File: config.mk
export PLATFORM = asap7
export DESIGN_NAME = s2p_capture
export DESIGN_NICKNAME = d
export VERILOG_FILES = /design/src/rtl/s2p_pkg.sv /design/src/rtl/s2p_capture.sv
export SDC_FILE = /design/constraint.sdc
export NUM_CORES = 1
export LEC_CHECK = 0
export ABC_AREA = 1
export ABC_CLOCK_PERIOD_IN_PS = 150
export BUFFER_PORTS_ARGS = -buffer_cell BUFx2_ASAP7_75t_R
export CORE_MARGIN = 2
export CORE_UTILIZATION = 50
export CORNER = BC
export CTS_CLUSTER_DIAMETER = 20
export CTS_CLUSTER_SIZE = 30
export DETAILED_ROUTE_END_ITERATION = 10
export PLACE_DENSITY_LB_ADDON = 0.05
export SKIP_CTS_REPAIR_TIMING = 1
export SYNTH_ARGS = -nofsm -noshare
export SYNTH_HDL_FRONTEND = slang
export SYNTH_SLANG_ARGS = --single-unit
File: constraint.sdc
# times in ps, capacitances in fF
create_clock -name clk -period 150 [get_ports clk]
set_input_delay 45 -clock clk [delete_from_list [all_inputs] [get_ports clk]]
set_output_delay 45 -clock clk [all_outputs]
set_load 3 [all_outputs]
File: src/rtl/s2p_pkg.sv
// Shared types and constants for the s2p_capture serial-to-parallel receiver.
package s2p_pkg;

    typedef enum logic [1:0] {
        IDLE   = 2'd0,
        SHIFT  = 2'd1,
        RESYNC = 2'd2
    } state_t;

    localparam int ERR_CNT_W   = 8;
    localparam int ERR_CNT_MAX = 255;

endpackage

File: src/rtl/s2p_capture.sv
// LSB-first serial-to-parallel receiver with valid/ready output.
// Optional saturating error counter: define S2P_ERR_CNT_EN.
module s2p_capture
    import s2p_pkg::*;
#(
    parameter int BITS = 6
) (
    input  logic            clk,
    input  logic            rst,
    input  logic            sin,
    input  logic            sin_vld,
    input  logic            eos,
    output logic [BITS-1:0] dout,
    output logic            dout_valid,
    input  logic            dout_ready,
    output logic            frm_err,
    output logic            ovf,
    output logic            busy
`ifdef S2P_ERR_CNT_EN
    ,
    input  logic                 err_clr,
    output logic [ERR_CNT_W-1:0] err_cnt
`endif
);

    localparam int CW = $clog2(BITS);
    localparam logic [CW-1:0] LAST = CW'(BITS - 1);

    state_t          r_state;
    state_t          w_next;
    logic [CW-1:0]   r_cnt;
    logic [CW-1:0]   w_cnt_nx;
    logic [BITS-1:0] r_shreg;
    logic [BITS-1:0] r_dout;
    logic            r_dout_valid;
    logic            r_frm_err;
    logic            r_ovf;

    logic            w_wr;
    logic            w_commit;
    logic            w_err;
    logic            w_last;
    logic            w_take;
    logic            w_ovf_ev;
    logic [BITS-1:0] w_word;

    assign w_last = (r_cnt == LAST);
    assign w_word = {sin, r_shreg[BITS-2:0]};

    always_ff @(posedge clk) begin
        if (rst) r_state <= IDLE;
        else     r_state <= w_next;
    end

    always_comb begin
        w_next   = r_state;
        w_cnt_nx = r_cnt;
        w_wr     = 1'b0;
        w_commit = 1'b0;
        w_err    = 1'b0;
        if (sin_vld) begin
            unique case (r_state)
                IDLE: begin
                    if (eos) begin
                        w_err = 1'b1;
                    end else begin
                        w_wr     = 1'b1;
                        w_cnt_nx = CW'(1);
                        w_next   = SHIFT;
                    end
                end
                SHIFT: begin
                    if (eos) begin
                        w_commit = w_last;
                        w_err    = !w_last;
                        w_cnt_nx = '0;
                        w_next   = IDLE;
                    end else if (w_last) begin
                        w_err    = 1'b1;
                        w_cnt_nx = '0;
                        w_next   = RESYNC;
                    end else begin
                        w_wr     = 1'b1;
                        w_cnt_nx = r_cnt + 1'b1;
                    end
                end
                RESYNC: begin
                    if (eos) w_next = IDLE;
                end
                default: w_next = IDLE;
            endcase
        end
    end

    always_comb begin
        busy     = (r_state != IDLE);
        w_take   = w_commit && (!r_dout_valid || dout_ready);
        w_ovf_ev = w_commit && r_dout_valid && !dout_ready;
    end

    always_ff @(posedge clk) begin
        if (rst) begin
            r_cnt   <= '0;
            r_shreg <= '0;
        end else begin
            r_cnt <= w_cnt_nx;
            if (w_wr) r_shreg[r_cnt] <= sin;
        end
    end

    always_ff @(posedge clk) begin
        if (rst) begin
            r_dout       <= '0;
            r_dout_valid <= 1'b0;
            r_frm_err    <= 1'b0;
            r_ovf        <= 1'b0;
        end else begin
            r_frm_err <= w_err;
            r_ovf     <= w_ovf_ev;
            if (w_take) begin
                r_dout       <= w_word;
                r_dout_valid <= 1'b1;
            end else if (r_dout_valid && dout_ready) begin
                r_dout_valid <= 1'b0;
            end
        end
    end

    assign dout       = r_dout;
    assign dout_valid = r_dout_valid;
    assign frm_err    = r_frm_err;
    assign ovf        = r_ovf;

`ifdef S2P_ERR_CNT_EN
    logic [ERR_CNT_W-1:0] r_err_cnt;
    logic [ERR_CNT_W:0]   w_sum;

    assign w_sum = {1'b0, r_err_cnt}
                 + {{ERR_CNT_W{1'b0}}, w_err}
                 + {{ERR_CNT_W{1'b0}}, w_ovf_ev};

    always_ff @(posedge clk) begin
        if (rst || err_clr)
            r_err_cnt <= '0;
        else if (w_sum > (ERR_CNT_W+1)'(ERR_CNT_MAX))
            r_err_cnt <= ERR_CNT_W'(ERR_CNT_MAX);
        else
            r_err_cnt <= w_sum[ERR_CNT_W-1:0];
    end

    assign err_cnt = r_err_cnt;
`endif

endmodule
## Yosys cells after proc, flatten, opt, wreduce, memory -nomap -nowiden

Cells that the tools add are included.

- Flip-flop bits (word level): 20
- Word-level logic and storage cells: 59

- $add $sub $neg: 1
- Magnitude comparators: 2
- Equal/unequal tests: 6
- Mux-type cells: 26
- Bitwise operators: 1
- Reduce and logical (&&, ||, !) cells: 16

Operators by type and width:

| kind | number |
|---|---|
| two-way mux 1 bit | 13 |
| two-way mux 3 bit | 3 |
| two-way mux 2 bit | 4 |
| bitwise mux 6 bit | 1 |
| case mux 2 bit (3 select lines) | 1 |
| case mux 3 bit (2 select lines) | 1 |
| nonzero test 2 bit | 3 |
| logical AND 1 bit | 5 |
| < comparator 3 x 4 -> 1 bit, second input constant | 1 |
| inequality test 2 bit, second input constant | 2 |
| case mux 1 bit (2 select lines) | 2 |
| AND reduction 4 bit | 1 |
| adder 3 x 1 -> 3 bit, second input constant | 1 |
| demux 1 bit (select 3 bit) | 1 |
| equality test 3 bit, second input constant | 1 |
| >= comparator 3 x 1 -> 1 bit, second input constant | 1 |
| zero test 1 bit | 3 |
| inequality test 3 bit, second input constant | 1 |
| AND reduction 3 bit | 1 |
| equality test 2 x 1 -> 1 bit, second input constant | 1 |
| equality test 2 bit, second input constant | 1 |
| zero test 2 bit | 1 |
| OR reduction 2 bit | 1 |
| logical OR 1 bit | 1 |
| inverter 1 bit | 1 |

## Depth between registers and ports, before layout

Gate-level depths: netlist (run 1).

- Depth in word-level cells: 6
- Depth in mapped cells: 8

## Worst setup path before layout (run 1)

OpenSTA, ideal clock, no wires.

- Kind: reg2reg
- From: reg r_state[0]
- To: reg r_dout[0] (netlist: dout[0])
- Library setup time: 15.4 ps
- Arrival: 149.1 ps
- Slack: -14.5 ps
- Cell stages (with the launch flop): 7
- Buffers on the path: 1
- Period minus slack after synthesis: 164.5 ps
- Path through: DFFHQNx1 > INVx2 > AND3x1 > AND3x2 > BUFx6f > OAI21x1 > NOR2x2

- Word-level cells in the longest chain between the ends: 4

Ends and longest elaborated chain:

| what | RTL line | text |
|---|---|---|
| from (decl) | s2p_capture.sv:29 | `state_t r_state;` |
| from (signal assigned) | s2p_capture.sv:52 | `else r_state <= w_next;` |
| equality test 2 x 1 -> 1 bit | s2p_capture.sv:62 | `unique case (r_state)` |
| two-way mux 1 bit | s2p_capture.sv:62 |  |
| two-way mux 1 bit | s2p_capture.sv:61 | `if (sin_vld) begin` |
| logical AND 1 bit | s2p_capture.sv:97 | `w_take = w_commit && (!r_dout_valid \|\| dout_ready);` |
| to (signal assigned) | s2p_capture.sv:121 | `r_dout <= w_word;` |
| to (decl) | s2p_capture.sv:34 | `logic [BITS-1:0] r_dout;` |

Every way passes these cells.
A chain may end at the register's enable or synchronous reset.

## Final worst setup path (run 1)

- From: reg r_state[1]
- To: out busy

- Word-level cells in the longest chain between the ends: 1

Ends and longest elaborated chain:

| what | RTL line | text |
|---|---|---|
| nonzero test 2 bit | s2p_capture.sv:96 | `busy = (r_state != IDLE);` |
| to (decl) | s2p_capture.sv:18 | `output logic busy` |

Every way passes these cells.

==> results of run 1 <==
==> state kept, by name (all words and copies together), names as in the netlist <==
| name | count |
|---|---|
| dout | 6 |
| dout_valid | 1 |
| frm_err | 1 |
| ovf | 1 |
| r_cnt | 3 |
| r_shreg | 5 |
| r_state | 2 |
==> power breakdown <==
group          switching, uW  internal (uW)
sequential              6.16            197
combinational           66.0           57.5
clock                   65.7           72.3
total                    138            327
==> routing by layer <==
metal / part of all wire, % / routed length [um]
M6: 0 / 0
M3: 50 / 155
M5: 2.9 / 9
M7: 0 / 0
M4: 4.8 / 15
M2: 42 / 130
==> final cells by class <==
| class | count | share of cell area, % |
|---|---|---|
| multi-input combinational | 82 | 45.3 |
| sequential | 19 | 23.6 |
| timing repair buffer | 45 | 17.6 |
| inverter | 31 | 6.29 |
| tap | 42 | 5.18 |
| clock buffer | 4 | 1.91 |
==> path summary, 6_finish.rpt <==
check / from / end / slack (ps) / cells past startpoint
worst max-delay path: r_state[1] / busy / -29 / 3
worst min-delay path: dout_ready / ovf / 29 / 3
worst max register to register: r_state[1] / r_shreg[2] / -15 / 9
worst min register to register: r_shreg[0] / r_shreg[0] / 45 / 3
==> kinds of logic after synthesis <==
| logic type | count (synthesis) |
|---|---|
| AOI/OAI and AO/OA | 33 |
| xor gates and xnor gates | 1 |
| buffers and inverters | 38 |
| DFF | 19 |
| and+or+nand+nor | 47 |
==> through the flow <==
| step | utilization [%] | instances | power [uW] | setup TNS, ps |
|---|---|---|---|---|
| 2_1_floorplan | - | 138 | 281 | -82.2 |
| 3_3_place_gp | 61.6 | 204 | 302 | -146 |
| 3_5_place_dp | 61.6 | 204 | 303 | -157 |
| 4_1_cts | 62.9 | 208 | 433 | -122 |
| 5_1_grt | 71.5 | 223 | 476 | -234 |
| 6_report | 71.5 | 223 | 465 | -165 |
==> worst register-to-register path: stages, from the launching register on <==
cell and delay, ps:
DFFHQNx2_ASAP7_75t_R 54, NAND2x2_ASAP7_75t_R 18, BUFx3_ASAP7_75t_R 17, INVx3_ASAP7_75t_R 6, NAND2x2_ASAP7_75t_R 8, BUFx3_ASAP7_75t_R 15
AOI21x1_ASAP7_75t_R 8, BUFx6f_ASAP7_75t_R 19, NAND3x1_ASAP7_75t_R 13, AOI21x1_ASAP7_75t_R 8
==> cells in the mapped netlist <==
master | n | share of area, %
INVx1_ASAP7_75t_R | 25 | 6.3
DFFHQNx1_ASAP7_75t_R | 19 | 32
OAI21x1_ASAP7_75t_R | 13 | 8.7
AOI21x1_ASAP7_75t_R | 9 | 6.0
NOR2x2_ASAP7_75t_R | 8 | 6.7
AND3x1_ASAP7_75t_R | 7 | 3.5
NAND3x1_ASAP7_75t_R | 7 | 6.5
AO21x1_ASAP7_75t_R | 5 | 2.5
INVx2_ASAP7_75t_R | 5 | 1.7
NAND2x1_ASAP7_75t_R | 5 | 2.5
NOR2x1_ASAP7_75t_R | 5 | 2.5
AND2x2_ASAP7_75t_R | 4 | 2.0
AND2x4_ASAP7_75t_R | 4 | 3.4
NAND2x2_ASAP7_75t_R | 4 | 3.4
BUFx2_ASAP7_75t_R | 3 | 1.3
BUFx6f_ASAP7_75t_R | 3 | 2.5
OA21x2_ASAP7_75t_R | 3 | 1.8
NOR3x1_ASAP7_75t_R | 2 | 1.8
OA211x2_ASAP7_75t_R | 2 | 1.3
AND3x2_ASAP7_75t_R | 1 | 0.59
AOI221x1_ASAP7_75t_R | 1 | 1.2
BUFx4f_ASAP7_75t_R | 1 | 0.67
INVx3_ASAP7_75t_R | 1 | 0.42
XNOR2x2_ASAP7_75t_R | 1 | 0.92
==> impl_results.rst, run 1 <==
.. list-table::
   :header-rows: 1

   * - Metric
     - Value
   * - Number of hold violations in the final report
     - 0
   * - Residual antenna-violating net count after detailed routing
     - 0
   * - Violations in the final reports
     - negative setup slack
   * - Pre-CTS setup slack
     - -16.5 ps
   * - Net count of the mapped netlist
     - ~140
   * - Die Area
     - 98.0 um2
   * - Initial cell density of the core
     - a little over half
   * - Root buffer selected by CTS
     - BUFx2_ASAP7_75t_R
   * - Count of pins over their slew limit
     - 0
   * - Die span in x
     - around 9.9 um
   * - Min Clock Period, post-route
     - 179 ps
   * - Final Net Count
     - 188
   * - Max Freq
     - 5590 MHz
   * - Number of input and output port buffers inserted
     - 15
   * - Outcome
     - finished with violations
   * - Clock tree skew after final layout
     - 1.90 ps
   * - Mapped Cells
     - roughly 140
   * - Io pins
     - 16
   * - Dominant combinational cell family by area after synthesis
     - simple AND/OR/NAND/NOR gates
   * - Remaining routing DRC violations
     - 0
   * - Finished layout cell area
     - 23.6 um2
   * - Global-route wire length before repair
     - 469 um
   * - Die H
     - 9.90 um
   * - Unrepaired setup endpoints after global routing
     - yes
   * - Total via count in the routed design
     - 1205
   * - Post-DP Area
     - approximately 20 um2
   * - Storage element area
     - approximately 5.6 um2
   * - Total setup violations reported at the end of the flow
     - 15
   * - Static leakage
     - approximately 0.016 uW
   * - Layout cell share with drive strength beyond 1
     - approximately 52%
   * - Core footprint
     - 33.1 um2
   * - Mean instance size in the synthesized netlist
     - between 0.1 and 0.15 um2
   * - Largest net degree at the start of global routing
     - 13
   * - Clock input transition at the sequential cells of the worst setup and hold paths
     - 26 ps
   * - GR Util M4
     - 1.31%
   * - Max Fanout on Critical Path
     - 4
   * - Critical Path Source Type
     - register
   * - Number of warnings reported in the yosys synthesis log
     - 1
   * - Routed vias/inst
     - about 5.4
   * - Worst hold margin
     - a little under 30 ps
   * - Power Dens Cells
     - just under 20000 mW/mm2
   * - Final routed wirelength across all metal layers
     - 311 um
   * - Cell with the most instances on the worst path
     - BUFx6f_ASAP7_75t_R
   * - Slew at the pin closest to its max-slew limit
     - 49.3 ps
   * - Worst setup margin
     - -28.9 ps
   * - Top delay family on crit path
     - flip-flops
   * - Highest-utilization routing layer at the global route stage
     - M2
   * - HPWL after DPL
     - 235 um
   * - M3 Usage GRT
     - 6.77%
   * - Complex-gate fraction of the synthesized area
     - 21.5%
   * - Area added between synthesis and finish
     - 35.9%
   * - Most common cell after layout, fill and taps aside
     - BUFx3_ASAP7_75t_R
   * - Global-route usage over all layers
     - approximately 3.7%
   * - Post-synth design cell area
     - ~17 um2
   * - Critical path cell sequence
     - NAND2x2 -> BUFx6f -> BUFx6f
   * - M2 Resource Use GR
     - ~8.3%
   * - Clock buffers created by TritonCTS
     - 3
   * - IR drop worst, VDD
     - between 10000 and 15000 uV
   * - Class of the tightest hold or removal check
     - input pin to register
   * - Period Utilization, post-route
     - 119%
   * - Worst Setup Path Type
     - register to output pin
   * - Number of flip-flops and latches in the synthesized netlist
     - 19
   * - Routed WL per cell
     - 1.39 um
   * - Worst setup EP type
     - output pin
   * - Clock tree from TritonCTS
     - done
   * - Simple-gate share of the synthesized area
     - 32.9%
   * - Top library cells by usage in the layout, fill and taps aside
     - BUFx3_ASAP7_75t_R (31), INVx1_ASAP7_75t_R (24), DFFHQNx1_ASAP7_75t_R (16)
   * - Row Count
     - 21
   * - Final estimated routing congestion in global placement
     - 0.484
   * - Detailed-router iteration count before antenna repair
     - 2
   * - Req. time, crit path
     - 105 ps
   * - Data arrival time at the worst-slack endpoint
     - 134 ps
   * - Maximum clock path buffer count
     - 2
   * - Reported max-cap violation count
     - 0
   * - Layout fillers
     - about 170
   * - Via count of the first global-routing pass
     - 1056
   * - Share of synthesized cell area in full adder, half adder and majority cells
     - 0%
   * - Sequential share of the synthesized area
     - 31.9%
   * - Count of routing violations after the opening detailed-route iteration
     - 22
   * - Footprint of the multi-input gates
     - 10.7 um2
   * - Sum of buffers and inverters on the critical path
     - 2
   * - Antenna cell count
     - 0
   * - Clock Latency Late Sink
     - 34 ps
   * - TritonCTS sink count
     - 19
   * - Critical-path top delay cell
     - DFFHQNx2_ASAP7_75t_R
   * - Max incr delay on CP
     - 54 ps
   * - Number of distinct standard cells referenced by the synthesized netlist
     - 24
   * - Synthesized-area fraction occupied by xor and xnor cells
     - 0.922%
   * - Worst max-slew margin expressed relative to the limit
     - 84.6%
   * - Gr ovfl total
     - 0
   * - H-tree levels
     - 1
Power figures use the tool's default switching activity.
==> inputs of run 2 (changes only) <==
--- a/config.mk
+++ b/config.mk
@@ -11,10 +11,11 @@
 export CORE_MARGIN = 2
 export CORE_UTILIZATION = 50
 export CORNER = BC
+export CTS_BUF_LIST = BUFx8_ASAP7_75t_R
 export CTS_CLUSTER_DIAMETER = 20
 export CTS_CLUSTER_SIZE = 30
 export DETAILED_ROUTE_END_ITERATION = 10
-export PLACE_DENSITY_LB_ADDON = 0.05
+export PLACE_DENSITY = 0.74
 export SKIP_CTS_REPAIR_TIMING = 1
 export SYNTH_ARGS = -nofsm -noshare
 export SYNTH_HDL_FRONTEND = slang
==> impl_results.rst, run 2 (same netlist as run 1, synthesis figures left out) <==
.. list-table::
   :header-rows: 1

   * - Metric
     - Value
   * - Layout fillers
     - 167 (unchanged)
   * - Power Dens Cells
     - 21400 mW/mm2 (+8.6%)
   * - Number of hold violations in the final report
     - 0 (unchanged)
   * - Static leakage
     - 0.0154 uW (-6.7%)
   * - Initial cell density of the core
     - 52.6% (unchanged)
   * - Critical Path Source Type
     - register
   * - Remaining routing DRC violations
     - 0 (unchanged)
   * - Footprint of the multi-input gates
     - 10.2 um2 (-4.9%)
   * - Min Clock Period, post-route
     - 170 ps (-8.66 ps)
   * - Class of the tightest hold or removal check
     - input pin to register
   * - Period Utilization, post-route
     - 114% (-5.8 points)
   * - Max Fanout on Critical Path
     - 3 (-1)
   * - Routed vias/inst
     - 5.63 (+4.1%)
   * - Via count of the first global-routing pass
     - 1142 (+8.1%)
   * - Worst setup EP type
     - output pin
   * - Gr ovfl total
     - 0 (unchanged)
   * - Clock buffers created by TritonCTS
     - 3 (unchanged)
   * - Count of routing violations after the opening detailed-route iteration
     - 14 (-36%)
   * - Residual antenna-violating net count after detailed routing
     - 0 (unchanged)
   * - Data arrival time at the worst-slack endpoint
     - 125 ps (-9 ps)
   * - Post-route core utilization
     - 68.8% (-2.6 points)
   * - Worst max-slew margin expressed relative to the limit
     - 88.3% (+3.7 points)
   * - Clock tree skew after final layout
     - 1.89 ps (-0.00519 ps)
   * - Max Freq
     - 5870 MHz (+5.1%)
   * - Layout cell share with drive strength beyond 1
     - 49.2% (-3.3 points)
   * - Area added between synthesis and finish
     - 30.8%
   * - Outcome
     - finished with violations
   * - Die Area
     - 98.0 um2 (unchanged)
   * - Reported max-cap violation count
     - 0 (unchanged)
   * - Slew at the pin closest to its max-slew limit
     - 37.5 ps (-11.7 ps)
   * - Worst hold margin
     - 26.2 ps (-3.22 ps)
   * - IR drop worst, VDD
     - 16400 uV (+28%)
   * - Unrepaired setup endpoints after global routing
     - yes
   * - Total setup violations reported at the end of the flow
     - 10 (-5)
   * - TNS Setup
     - -137 ps (+28.1 ps)
   * - Die H
     - 9.90 um (unchanged)
   * - Max reg flops
     - 6 (unchanged)
   * - R2r worst-path depth
     - 10 (+1)
   * - Top library cells by usage in the layout, fill and taps aside
     - INVx1_ASAP7_75t_R (24), BUFx3_ASAP7_75t_R (21), DFFHQNx1_ASAP7_75t_R (17)
   * - Post-DP Area
     - 20.4 um2 (+0.43%)
   * - Row Count
     - 21 (unchanged)
   * - TritonCTS sink count
     - 19 (unchanged)
   * - Routed WL per cell
     - 1.46 um (+4.8%)
   * - Worst setup margin
     - -20.3 ps (+8.66 ps)
   * - Number of input and output port buffers inserted
     - 15 (unchanged)
   * - Final estimated routing congestion in global placement
     - 0.480 (-0.85%)
   * - Detailed-router iteration count before antenna repair
     - 4 (+2)
   * - Global-route usage over all layers
     - 3.69% (+0.029 points)
   * - Clock input transition at the sequential cells of the worst setup and hold paths
     - 13 ps (-13 ps)
   * - Clock tree from TritonCTS
     - done
   * - Count of pins over their slew limit
     - 0 (unchanged)
   * - Pre-CTS setup slack
     - -16.5 ps (+0.0648 ps)
   * - Req. time, crit path
     - 105 ps (about the same)
   * - Final routed wirelength across all metal layers
     - 320 um (+2.9%)
   * - Final Net Count
     - 184 (-2.1%)
   * - Storage element area
     - 5.57 um2 (-0.26%)
   * - Worst Setup Path Type
     - register to output pin
   * - Die span in x
     - 9.90 um (unchanged)
   * - H-tree levels
     - 1 (unchanged)
   * - Largest net degree at the start of global routing
     - 13 (unchanged)
   * - Most common cell after layout, fill and taps aside
     - INVx1_ASAP7_75t_R
   * - Root buffer selected by CTS
     - BUFx8_ASAP7_75t_R
   * - Finished layout cell area
     - 22.8 um2 (-3.7%)
   * - HPWL after DPL
     - 236 um (+0.55%)
   * - Clock Latency Late Sink
     - 34 ps (about the same)
   * - Worst Hold Path Cells
     - 2 (-1)
   * - Maximum clock path buffer count
     - 2 (unchanged)
   * - Global-route wire length before repair
     - 492 um (+4.9%)
   * - Violations in the final reports
     - negative setup slack
   * - Io pins
     - 16 (unchanged)
   * - Antenna cell count
     - 0 (unchanged)
   * - Core footprint
     - 33.1 um2 (unchanged)
   * - Total via count in the routed design
     - 1232 (+2.2%)
run 2: cell count changes in the layout (fill, tap and decap cells not counted), moves of 2 or more:
cell	change
INVx3_ASAP7_75t_R	-2
BUFx2_ASAP7_75t_R	+3
AND3x1_ASAP7_75t_R	-2
BUFx8_ASAP7_75t_R	+3
INVx2_ASAP7_75t_R	+2
NAND3x2_ASAP7_75t_R	-4
NAND3x1_ASAP7_75t_R	+4
BUFx3_ASAP7_75t_R	-10
run 2: path summary, 6_finish.rpt:
| check | start | to | slack (ps) |
|---|---|---|---|
| setup reg to reg | r_state[1] | r_shreg[3] | -17 |
| setup / recovery | r_state[1] | busy | -20 |
| hold / removal | rst | r_cnt[2] | 26 |
| hold reg to reg | r_shreg[0] | r_shreg[0] | 44 |
run 2: per-layer routing:
layer / routed length, um / up-vias / GRT usage (%)
M6: 0 / 0 / 0
M5: 3 / 0 / 0.917
M7: 0 / - / 0
M1: - / 509 / -
M3: 171 / 48 / 7.49
M2: 126 / 666 / 8.25
M4: 18 / 9 / 1.19
run 2: metrics by stage:
| step | cells | power [uW] |
|---|---|---|
| 2_1_floorplan | 138 | 281 |
| 3_3_place_gp | 205 | 304 |
| 5_1_grt | 219 | 497 |
| 6_report | 219 | 486 |
| 3_5_place_dp | 205 | 305 |
| 4_1_cts | 209 | 459 |
run 2: layout make-up:
cell class                      count  area share, %
Clock buffer                        3           2.31
Clock inverter                      1          0.256
Timing Repair Buffer               41           16.3
Tap cell                           42           5.38
Inverter                           31           6.53
Multi-Input combinational cell     82           44.8
Sequential cell                    19           24.5
run 2: where the power goes:
group | switching, uW | internal, uW
Sequential | 5.60 | 199
Combinational | 62.9 | 58.5
Clock | 67.6 | 92.9
Total | 136 | 350
run 2: critical path, cell delays in order, from the launching register on:
cell and delay, ps:
DFFHQNx2_ASAP7_75t_R 50, NAND2x2_ASAP7_75t_R 15, BUFx6f_ASAP7_75t_R 14, BUFx6f_ASAP7_75t_R 12
==> inputs of run 3 (changes only) <==
--- a/config.mk
+++ b/config.mk
@@ -16,7 +16,9 @@
 export CTS_CLUSTER_SIZE = 30
 export DETAILED_ROUTE_END_ITERATION = 10
 export PLACE_DENSITY = 0.74
+export SETUP_SLACK_MARGIN = 15.0
 export SKIP_CTS_REPAIR_TIMING = 1
+export SLEW_MARGIN = 10
 export SYNTH_ARGS = -nofsm -noshare
 export SYNTH_HDL_FRONTEND = slang
 export SYNTH_SLANG_ARGS = --single-unit
==> impl_results.rst, run 3 (same netlist as run 1, synthesis figures left out) <==
.. list-table::
   :header-rows: 1

   * - Metric
     - Value
   * - Outcome
     - finished with violations
   * - H-tree levels
     - 1 (unchanged)
   * - Global-route usage over all layers
     - 3.59% (-0.099 points)
   * - Final routed wirelength across all metal layers
     - 303 um (-5.3%)
   * - Global-route wire length before repair
     - 473 um (-3.9%)
   * - Most common cell after layout, fill and taps aside
     - BUFx3_ASAP7_75t_R
   * - Sum of buffers and inverters on the critical path
     - 2 (unchanged)
   * - Violations in the final reports
     - negative setup slack
   * - HPWL after DPL
     - 227 um (-4.0%)
   * - Unrepaired setup endpoints after global routing
     - yes
   * - Critical path cell sequence
     - NAND2x2 -> BUFx6f -> BUFx6f
   * - Count of routing violations after the opening detailed-route iteration
     - 11 (-3)
   * - Data arrival time at the worst-slack endpoint
     - 126 ps (about the same)
   * - Reg2Reg Launch Point
     - r_state[0]
   * - Antenna cell count
     - 0 (unchanged)
   * - Number of input and output port buffers inserted
     - 15 (unchanged)
   * - Top delay family on crit path
     - flip-flops
   * - Top library cells by usage in the layout, fill and taps aside
     - BUFx3_ASAP7_75t_R (34), INVx1_ASAP7_75t_R (22), DFFHQNx1_ASAP7_75t_R (17)
   * - Post-route core utilization
     - 72.0% (+3.2 points)
   * - Area added between synthesis and finish
     - 36.9%
   * - Reported max-cap violation count
     - 0 (unchanged)
   * - R2r worst-path depth
     - 8 (-2)
   * - Clock tree from TritonCTS
     - done
   * - Critical-path top delay cell
     - DFFHQNx2_ASAP7_75t_R
   * - Worst setup EP type
     - output pin
   * - Min Clock Period, post-route
     - 171 ps (+0.247 ps)
   * - Highest metal layer with signal wires
     - M5
   * - Worst max-slew margin expressed relative to the limit
     - 85.1% (-3.2 points)
   * - Total setup violations reported at the end of the flow
     - 8 (-2)
   * - Worst Hold Path Cells
     - 3 (+1)
   * - Terminating pin of the worst hold path
     - ovf
   * - Req. time, crit path
     - 105 ps (about the same)
   * - Worst setup margin
     - -20.5 ps (-0.247 ps)
   * - Class of the tightest hold or removal check
     - input pin to register
   * - Via count of the first global-routing pass
     - 1104 (-3.3%)
   * - Routed vias/inst
     - 5.44 (-3.2%)
   * - IR drop worst, VDD
     - 14400 uV (-12%)
   * - Initial cell density of the core
     - 52.6% (unchanged)
   * - Largest net degree at the start of global routing
     - 13 (unchanged)
   * - Count of pins over their slew limit
     - 0 (unchanged)
   * - Root buffer selected by CTS
     - BUFx8_ASAP7_75t_R
   * - Die Area
     - 98.0 um2 (unchanged)
   * - Total M4 wirelength after detailed routing
     - 19 um (+5.6%)
   * - Clock Latency Late Sink
     - 34 ps (about the same)
   * - Routed length on M3
     - 153 um (-11%)
   * - Power Dens Cells
     - 20300 mW/mm2 (-4.9%)
   * - Clock input transition at the sequential cells of the worst setup and hold paths
     - 11 ps (-2 ps)
   * - Max Fanout on Critical Path
     - 4 (+1)
   * - Maximum clock path buffer count
     - 2 (unchanged)
   * - Routed WL per cell
     - 1.36 um (-7.0%)
   * - Remaining routing DRC violations
     - 0 (unchanged)
   * - Final Net Count
     - 188 (+2.2%)
   * - Die H
     - 9.90 um (unchanged)
   * - Static leakage
     - 0.0168 uW (+9.1%)
   * - Final estimated routing congestion in global placement
     - 0.472 (-1.6%)
   * - Hold Path Origin
     - dout_ready
   * - Reg-to-reg endpoint
     - r_shreg[1]
   * - Die span in x
     - 9.90 um (unchanged)
   * - Gr ovfl total
     - 0 (unchanged)
   * - Detailed-router iteration count before antenna repair
     - 2 (-2)
   * - Layout cell share with drive strength beyond 1
     - 52.5% (+3.3 points)
   * - Io pins
     - 16 (unchanged)
   * - Clock tree skew after final layout
     - 1.40 ps (-0.489 ps)
   * - Row Count
     - 21 (unchanged)
   * - Max Freq
     - 5860 MHz (-0.15%)
   * - Critical Path Source Type
     - register
   * - Minimum setup slack among reg-to-reg paths
     - -15 ps (+2 ps)
   * - Clock buffers created by TritonCTS
     - 3 (unchanged)
   * - Period Utilization, post-route
     - 114% (+0.16 points)
   * - Total via count in the routed design
     - 1214 (-1.5%)
   * - Core footprint
     - 33.1 um2 (unchanged)
   * - Max incr delay on CP
     - 46 ps (-3 ps)
   * - Slew at the pin closest to its max-slew limit
     - 47.8 ps (+10.3 ps)
   * - Cell with the most instances on the worst path
     - BUFx6f_ASAP7_75t_R
   * - Layout fillers
     - 152 (-9.0%)
   * - Worst hold margin
     - 32.0 ps (+5.89 ps)
   * - TritonCTS sink count
     - 19 (unchanged)
   * - M2 wire length
     - 122 um (-3.2%)
   * - Residual antenna-violating net count after detailed routing
     - 0 (unchanged)
   * - Max reg flops
     - 6 (unchanged)
   * - Number of hold violations in the final report
     - 0 (unchanged)
   * - Worst Setup Path Type
     - register to output pin
[run 3: area by class of cell]
class	count	area (um2)	area share (%)
multi-input combinational	82	10.7	44.9
sequential	19	5.57	23.4
timing repair buffer	45	4.21	17.7
inverter	31	1.52	6.37
tap	42	1.22	5.14
clock buffer	3	0.525	2.20
clock inverter	1	0.0583	0.245
[run 3: how the worst max path moves through the flow]
stage                          to  slack, ps       start  cells past startpoint
after CTS                    busy        -36  r_state[1]                      3
after detailed placement  dout[5]        -16         eos                      6
after global placement    dout[5]        -15         eos                      6
final                        busy        -21  r_state[1]                      3
after floorplan           dout[0]        -12  r_state[0]                      6
after global routing         busy        -23  r_state[1]                      3
[run 3: tightest hold or removal path: cells and delay by family]
kind          cells  cell delay (ps)
simple gates      2               21
buf+inv           1               10
[run 3: where the power goes]
group	switching, uW	internal, uW
clock network	66.4	92.9
registers	4.94	199
logic	66.0	54.9
total	137	347
[run 3: per-layer routing]
layer,vias up,track usage (%)
M7,-,0
M6,0,0
M5,0,1.17
M4,13,1.07
M3,51,7.15
M2,637,8.03
M1,513,-
[run 3: stage by stage]
stage                     power [uW]  cells  setup slack (ps)  TNS (ps)  cell area, um2
after floorplan                  281    138             -11.6     -82.5            17.4
after global placement           303    204             -15.0      -140            20.4
after detailed placement         303    204             -16.3      -151            20.4
after CTS                        460    208             -36.3     -97.4            21.0
after global routing             495    223             -22.8      -154            23.8
final                            484    223             -20.5      -101            23.8
